==> config.mk <==
export PLATFORM = asap7
export DESIGN_NAME = count_pulse_shaper
export DESIGN_NICKNAME = d
export VERILOG_FILES = /design/src/rtl/count_pulse_shaper_pkg.sv /design/src/rtl/count_pulse_shaper_debounce_channel.sv /design/src/rtl/count_pulse_shaper.sv
export SDC_FILE = /design/constraint.sdc
export NUM_CORES = 1
export LEC_CHECK = 0
export ABC_AREA = 1
export BUFFER_PORTS_ARGS = -buffer_cell BUFx2_ASAP7_75t_R
export CAP_MARGIN = 20
export CORE_MARGIN = 1
export CORE_UTILIZATION = 34
export CORNER = BC
export CTS_CLUSTER_DIAMETER = 30
export DETAILED_ROUTE_END_ITERATION = 8
export SYNTH_ARGS = -nofsm -noshare
export SYNTH_HDL_FRONTEND = slang
export SYNTH_HIERARCHICAL = 1
export SYNTH_MINIMUM_KEEP_SIZE = 0
export SYNTH_SLANG_ARGS = --single-unit
export TNS_END_PERCENT = 5
==> constraint.sdc <==
# times in ps, capacitances in fF
create_clock -name CLK -period 183 [get_ports CLK]
set_input_delay 18.3 -clock CLK [delete_from_list [all_inputs] [get_ports CLK]]
set_output_delay 18.3 -clock CLK [all_outputs]
set_load 1 [all_outputs]
==> src/rtl/count_pulse_shaper_pkg.sv <==
// Shared types and constants for the dual-channel count pulse shaper.
// Each channel runs a four-state debounce machine behind a two-flop synchroniser.
package count_pulse_shaper_pkg;

   typedef enum logic [1:0] {
      IDLE_LOW  = 2'd0,
      WAIT_HIGH = 2'd1,
      IDLE_HIGH = 2'd2,
      WAIT_LOW  = 2'd3
   } debounce_state_t;

   localparam int SYNC_STAGES = 2;

endpackage : count_pulse_shaper_pkg

==> src/rtl/count_pulse_shaper_debounce_channel.sv <==
// One conditioning channel: polarity correction, synchroniser, debounce FSM,
// and a registered single-cycle pulse on every accepted rising level.
module debounce_channel
   import count_pulse_shaper_pkg::*;
#(
   parameter int STABLE_CYCLES = 500000,
   parameter bit ACTIVE_LOW    = 1'b1
) (
   input  logic CLK,
   input  logic CLR,
   input  logic EN,
   input  logic BTN,
   output logic LEVEL,
   output logic PULSE
);

   localparam int              CNT_W    = $clog2(STABLE_CYCLES);
   localparam logic [CNT_W-1:0] CNT_ONE  = CNT_W'(1);
   localparam logic [CNT_W-1:0] CNT_LAST = CNT_W'(STABLE_CYCLES - 1);

   logic                   btn_corr;
   logic [SYNC_STAGES-1:0] sync_reg;
   logic                   sync2;

   debounce_state_t        state_reg, state_next;
   logic [CNT_W-1:0]       cnt_reg, cnt_next;
   logic                   level_reg, level_next;
   logic                   pulse_reg, pulse_next;

   assign btn_corr = BTN ^ ACTIVE_LOW;
   assign sync2    = sync_reg[SYNC_STAGES-1];

   // Bit 0 is sync1, the top bit is sync2; only sync2 reaches the FSM.
   always_ff @(posedge CLK) begin
      if (CLR) begin
         sync_reg <= '0;
      end else begin
         sync_reg <= {sync_reg[SYNC_STAGES-2:0], btn_corr};
      end
   end

   always_ff @(posedge CLK) begin
      if (CLR) begin
         state_reg <= IDLE_LOW;
         cnt_reg   <= '0;
         level_reg <= 1'b0;
         pulse_reg <= 1'b0;
      end else begin
         state_reg <= state_next;
         cnt_reg   <= cnt_next;
         level_reg <= level_next;
         pulse_reg <= pulse_next;
      end
   end

   always_comb begin
      state_next = state_reg;
      cnt_next   = cnt_reg;
      level_next = level_reg;
      pulse_next = 1'b0;
      case (state_reg)
         IDLE_LOW: begin
            if (sync2) begin
               state_next = WAIT_HIGH;
               cnt_next   = CNT_ONE;
            end else begin
               cnt_next   = '0;
            end
         end
         WAIT_HIGH: begin
            if (!sync2) begin
               state_next = IDLE_LOW;
               cnt_next   = '0;
            end else if (cnt_reg == CNT_LAST) begin
               state_next = IDLE_HIGH;
               cnt_next   = '0;
               level_next = 1'b1;
               pulse_next = EN;
            end else begin
               cnt_next   = cnt_reg + CNT_ONE;
            end
         end
         IDLE_HIGH: begin
            if (!sync2) begin
               state_next = WAIT_LOW;
               cnt_next   = CNT_ONE;
            end else begin
               cnt_next   = '0;
            end
         end
         WAIT_LOW: begin
            // Falling acceptance only updates the level; it never pulses.
            if (sync2) begin
               state_next = IDLE_HIGH;
               cnt_next   = '0;
            end else if (cnt_reg == CNT_LAST) begin
               state_next = IDLE_LOW;
               cnt_next   = '0;
               level_next = 1'b0;
            end else begin
               cnt_next   = cnt_reg + CNT_ONE;
            end
         end
         default: begin
            state_next = IDLE_LOW;
            cnt_next   = '0;
         end
      endcase
   end

   assign LEVEL = level_reg;
   assign PULSE = pulse_reg;

endmodule : debounce_channel

==> src/rtl/count_pulse_shaper.sv <==
// Two independent debounce channels producing clean CKA/CKB count pulses
// for the downstream ripple counter.
module count_pulse_shaper
   import count_pulse_shaper_pkg::*;
#(
   parameter int STABLE_CYCLES = 500000,
   parameter bit ACTIVE_LOW    = 1'b1
) (
   input  logic CLK,
   input  logic CLR,
   input  logic EN,
   input  logic BTN_A,
   input  logic BTN_B,
   output logic LEVEL_A,
   output logic LEVEL_B,
   output logic PULSE_A,
   output logic PULSE_B
);

   debounce_channel #(
      .STABLE_CYCLES (STABLE_CYCLES),
      .ACTIVE_LOW    (ACTIVE_LOW)
   ) u_chan_a (
      .CLK   (CLK),
      .CLR   (CLR),
      .EN    (EN),
      .BTN   (BTN_A),
      .LEVEL (LEVEL_A),
      .PULSE (PULSE_A)
   );

   debounce_channel #(
      .STABLE_CYCLES (STABLE_CYCLES),
      .ACTIVE_LOW    (ACTIVE_LOW)
   ) u_chan_b (
      .CLK   (CLK),
      .CLR   (CLR),
      .EN    (EN),
      .BTN   (BTN_B),
      .LEVEL (LEVEL_B),
      .PULSE (PULSE_B)
   );

endmodule : count_pulse_shaper

==> impl_metrics.ini, run 1 <==
[critical_path]
required_ps = 217
r2r_cells = 7
path_cells = NOR2x1, NAND2x2, NOR3x2, AOI21x1, BUFx6f, INVx2, AOI211x1
cp-end-kind = flop
r2r_end = u_chan_b/cnt_reg[8]
slowest_stage = DFFHQNx1
reg2reg_from = u_chan_b/cnt_reg[2]
cp-start-kind = flop
r2r_setup_slack_ps = 8
crit_family = simple AND/OR/NAND/NOR gates
critPathMaxStageDelay_ps = 51
worstSetupPathType = reg2reg
cp.arrival_ps = 209
crit_fanout = 15
startpoint = u_chan_b/cnt_reg[2]
worst-path-buf-inv = 2

[finish]
fin_cells = 422
antenna_cells = 0
fin_nets = 348
layout-drive-gt1-share = 0.282
syn_to_final_growth_pct = 16.6

[drt]
avgViaCountPerCell = 5.30
antenna_left = 0
firstDrtPassIters = 3
wirelength_um = 514
wl_m3_um = 258
dr_total_vias = 2237
wl_m2_um = 229
dr_wl_m4_um = 15
drc = 0
drtIter0Drc = 31
detail_route.wl_per_cell_um = 1.22

[logic_synthesis]
ys_types = 26
netlist.area_leader.share = 0.380
synthTopCellsByArea = DFFHQNx1 (38%), NOR2x1 (11%), NAND2x1 (8.4%)
synth_nets = 303
synth_area_um2 = 38.4
seq_area_frac_synth = 0.380
syn_inst = 298
yosys-top-cells-count = DFFHQNx1 (50), NOR2x1 (50), INVx1 (42)
synth_seq_cells = 50
async_reset_ff_frac = 0
synthFlopType = DFFHQNx1
ys_warn_count = 34
avgSynthCellArea_um2 = 0.129
synth_area_leader_cell = DFFHQNx1

[global_routing]
grt_pass1_wl_um = 897
grtUsageTotal = 0.0420
use_m2 = 0.0925
use_m4 = 0.0126
use_m3 = 0.0864
grt_max_degree = 16
busiest_layer = M2
grt-ovfl-total = 0
grt_pass1_vias = 2194

[power]
power.total_uw = 689
leakage_uw = 0.0271
ir_drop_mv = 4.36
powerDensity_nw_per_um2 = 15400

[sta]
maxSlewViolCount = 0
fin_crit_ps = 175
rsz0062_at_grt = false
max_freq_mhz = 5730
tightest_slew_ps = 45.9
max_slew_margin = 0.857
hold_viol_final = 0
fin_worst_skew_ps = 4.51
period_share = 0.954
setup_violations = 0

[die]
die_w_um = 12.6
die_y_um = 12.6
pin_count = 9
initial_core_util = 0.344
die-area_um2 = 159
row_count = 39
core_region_area_um2 = 111

[clock_tree]
clockBufferDepth = 2
numCtsBuffers = 5
htreeDepth = 2
cts_tree = done
cts.sinks = 50
cts-root-buf = BUFx2
clock_latency_ps = 42
clkTransAtPathRegs_ps = 34

[min_path]
hp-class = in2reg
hp-start = EN
holdPathStages = 3
holdPathEnd = u_chan_b/PULSE

[place]
portBuffers = 8
gp_congestion = 0.503
place_inst = 405
dp_hpwl_um = 412

[job]
drv_cap = 0

[outcome]
status = finished clean
cell usage in the layout, fill, tap and decap left out, types with 5 or more instances in the layout:
cell type  synthesis  routed
NOR2x1            50      50
XOR2x2             9       9
NAND3x1           13      13
DFFHQNx1          50      49
INVx1             42      42
AND3x1            19      19
BUFx3              2      24
OAI21x1           15      15
AND2x2            21      21
NAND2x2            4       5
AOI21x1           14      14
BUFx2              0      23
NAND2x1           37      36
worst max-delay path by stage:
stage | endpoint | slack [ps] | cells after the start
floorplan | u_chan_a/cnt_reg[12] | -0.9 | 7
global placement | u_chan_a/cnt_reg[16] | 9 | 8
detailed placement | u_chan_a/cnt_reg[12] | 7 | 7
CTS | u_chan_a/cnt_reg[12] | 6 | 7
global route | u_chan_b/cnt_reg[8] | 0.9 | 7
finish | u_chan_b/cnt_reg[8] | 8 | 7
metrics by stage:
stage          setup TNS (ps)  utilization  worst slack (ps)  instance area, um2  hold WS [ps]
2_1_floorplan           -1.15            -            -0.945                38.4          13.5
3_3_place_gp                0        0.387              9.18                43.1          25.0
3_5_place_dp                0        0.387              7.47                43.1          25.3
4_1_cts                     0        0.400              5.96                44.6          2.39
5_1_grt                     0        0.402             0.854                44.8         0.822
6_report                    0        0.402              8.44                44.8          3.89
what timing repair did:
action | CTS | global route
gates resized for setup | 0 | 1
endpoints found under the hold margin | 4 | 0
endpoints found under the setup margin | 0 | 4
hold buffers | 8 | 0
setup buffers | 0 | 1
kinds of logic (layout without fill, tap and decap cells):
logic type             Yosys count  count (layout)  synth area share
AO/OA/AOI/OAI                   35              35             0.107
XOR/XNOR                        10              10            0.0418
buffers and inverters           47              93            0.0593
flip-flops                      50              50             0.380
AND/OR/NAND/NOR                156             156             0.412
layer usage:
layer,up-vias,part of all wire
M1,1015,-
M3,32,0.50
M4,13,0.029
M5,0,0.023
M2,1177,0.45
M6,0,0
M7,-,0
worst reg2reg max path, stage by stage (launching register included):
cell      delay (ps)
DFFHQNx1          51
NOR2x1            20
NAND2x2           19
NOR3x2            17
AOI21x1           12
BUFx6f            19
INVx2             16
AOI211x1          12
final cells by class:
type,count,area [um2]
Clock buffer,8,0.948
Sequential cell,50,14.6
Multi-Input combinational cell,201,21.6
Tap cell,78,2.27
Inverter,44,1.95
Timing Repair Buffer,41,3.41
Fill cell,540,66.7
where the power goes:
part,total (uW),internal [uW],switching (uW)
clock network,258,124,134
logic,18.2,8.60,9.54
registers,413,412,1.66
total,689,544,145
Note: power is estimated with default switching activity, not from simulation.
==> run 2: changes to the inputs <==
Settings changed: ABC_AREA 1 to default, CTS_CLUSTER_SIZE from default to 20.
==> run 2 against run 1 <==
Effect of this change:
- the flow now finishes with violations (negative setup slack)
- via count grew 3.5%
- clock power grew 15%
- power grew 5.8%
- register-to-register slack lost 28 ps
- first-iteration DRC count grew 77%
- critical endpoint is now u_chan_b/cnt_reg[17]
==> impl_metrics.ini, run 2 <==
[logic_synthesis]
synth_seq_cells = 50
async_reset_ff_frac = 0
ys_types = 33
synthTopCellsByArea = DFFHQNx1 (43%), AND3x1 (7.5%), OR3x1 (5.1%)
synth_area_um2 = 34.0
synth_nets = 255
netlist.area_leader.share = 0.428
ys_warn_count = 34
synth_area_leader_cell = DFFHQNx1
seq_area_frac_synth = 0.428
yosys-top-cells-count = DFFHQNx1 (50), AND3x1 (29), INVx1 (26)
avgSynthCellArea_um2 = 0.136
synth.most_common_cell = DFFHQNx1
synthFlopType = DFFHQNx1
syn_inst = 250

[critical_path]
reg2reg_from = u_chan_b/cnt_reg[0]
cp.arrival_ps = 237
worstSetupPathType = reg2reg
r2r_setup_slack_ps = -19
worst-path-buf-inv = 0
crit_end = u_chan_b/cnt_reg[17]
path_cells = OR5x1, OR4x2, OR4x1, XOR2x2, AND2x4
startpoint = u_chan_b/cnt_reg[0]
cp.depth = 5
r2r_end = u_chan_b/cnt_reg[17]
slowest_stage = DFFHQNx1
crit_fanout = 4
crit_family = simple AND/OR/NAND/NOR gates
cp-start-kind = flop
required_ps = 218
critPathMaxStageDelay_ps = 43
r2r_cells = 5
cp-end-kind = flop

[min_path]
hp-class = in2reg
hp-start = EN

[finish]
fin_nets = 321
layout-drive-gt1-share = 0.385
multi_input_area_um2 = 17.9
nFillCells = 522
final_common_cell = DFFHQNx1
finalInstanceArea_um2 = 42.4
layout_common_cells = DFFHQNx1 (50), BUFx3 (49), AND3x1 (29), INVx1 (26), BUFx2 (22)
register_area_um2 = 14.6
antenna_cells = 0
syn_to_final_growth_pct = 24.5
fin_cells = 389
fin_util = 0.439

[clock_tree]
clkTransAtPathRegs_ps = 35
cts.sinks = 50
clockBufferDepth = 2
clock_latency_ps = 43
htreeDepth = 2
cts_tree = done
numCtsBuffers = 5
cts-root-buf = BUFx2

[place]
gp_congestion = 0.529
place_inst = 371
portBuffers = 8
dp_hpwl_um = 401
place_area_um2 = 40.2

[die]
die-area_um2 = 144
row_count = 36
pin_count = 9
die_y_um = 12.0
initial_core_util = 0.353
die_w_um = 12.0
core_region_area_um2 = 96.6

[sta]
setup_violations = 20
period_share = 1.10
fin_worst_skew_ps = 4.09
tightest_slew_ps = 54.6
rsz0062_at_grt = true
max_slew_margin = 0.830
max_freq_mhz = 4950
hold_viol_final = 0
fin_ws_ps = -19.2
whs_ps = 6.70
fin_crit_ps = 202
maxSlewViolCount = 0

[global_routing]
grt_pass1_wl_um = 959
grt_pass1_vias = 2248
grt_max_degree = 19
grt-ovfl-total = 0
grtUsageTotal = 0.0485

[job]
drv_cap = 0

[drt]
dr_wl_m4_um = 21
drtIter0Drc = 55
top_layer_used = M5
firstDrtPassIters = 2
drc = 0
dr_total_vias = 2316
antenna_left = 0
wl_m2_um = 249
avgViaCountPerCell = 5.95
wl_m3_um = 256
wirelength_um = 539
detail_route.wl_per_cell_um = 1.39

[outcome]
status = complete, but fails checks
failed_checks = negative setup slack

[power]
powerDensity_nw_per_um2 = 17200
leakage_uw = 0.0291
ir_drop_mv = 6.88
power.total_uw = 730
[run 2: routing by layer]
metal  vias to the layer above  GRT usage
M4                           7     0.0114
M5                           0     0.0157
M7                           -          0
M1                         999          -
M2                        1256      0.114
M6                           0          0
M3                          54     0.0949
[run 2: how the worst min path moves through the flow]
stage                           end  slack [ps]  cells after the start
6_report             u_chan_a/PULSE           7                      5
5_1_grt              u_chan_a/PULSE           6                      5
4_1_cts              u_chan_a/PULSE           6                      5
3_5_place_dp   u_chan_b/sync_reg[0]          25                      2
3_3_place_gp   u_chan_b/sync_reg[0]          25                      2
2_1_floorplan  u_chan_a/sync_reg[0]          14                      1
[run 2: through the flow]
step                worst slack [ps]  TNS [ps]
floorplan                      -39.1      -299
global route                   -25.9      -246
finish                         -19.2      -118
CTS                            -21.3      -114
detailed placement             -22.3      -169
global placement               -22.0      -151
[run 2: area by class of cell]
type                            count  share of cell area
Sequential cell                    50               0.344
Multi-Input combinational cell    167               0.422
Inverter                           26              0.0268
Tap cell                           72              0.0496
Clock inverter                      1             0.00241
Clock buffer                        7              0.0244
Timing Repair Buffer               66               0.130
[run 2: cells by family after synthesis]
family	share of synthesized area
and+or+nand+nor	0.376
xor gates and xnor gates	0.0424
AOI/OAI and AO/OA	0.0981
DFF	0.428
buffers and inverters	0.0557
[run 2: timing repair]
| action | CTS | global route |
|---|---|---|
| pin swaps | 8 | 6 |
| setup buffers | 1 | 0 |
| setup endpoints to repair | 20 | 34 |
| hold buffers | 9 | 0 |
| hold endpoints to repair | 5 | 0 |
| gates resized for setup | 1 | 2 |
[run 2: tightest hold or removal path: stages]
cell and delay (ps):
BUFx2 10, BUFx2 13, INVx1 5, OR4x1 11
NOR2x1 6
[run 2: power by group]
part           total [uW]  internal (uW)  leakage [uW]  switching [uW]
Clock                 297            153      0.000984             144
Sequential            413            412       0.00823            1.74
Combinational        19.1           10.5        0.0199            8.59
Total                 730            575        0.0291             154
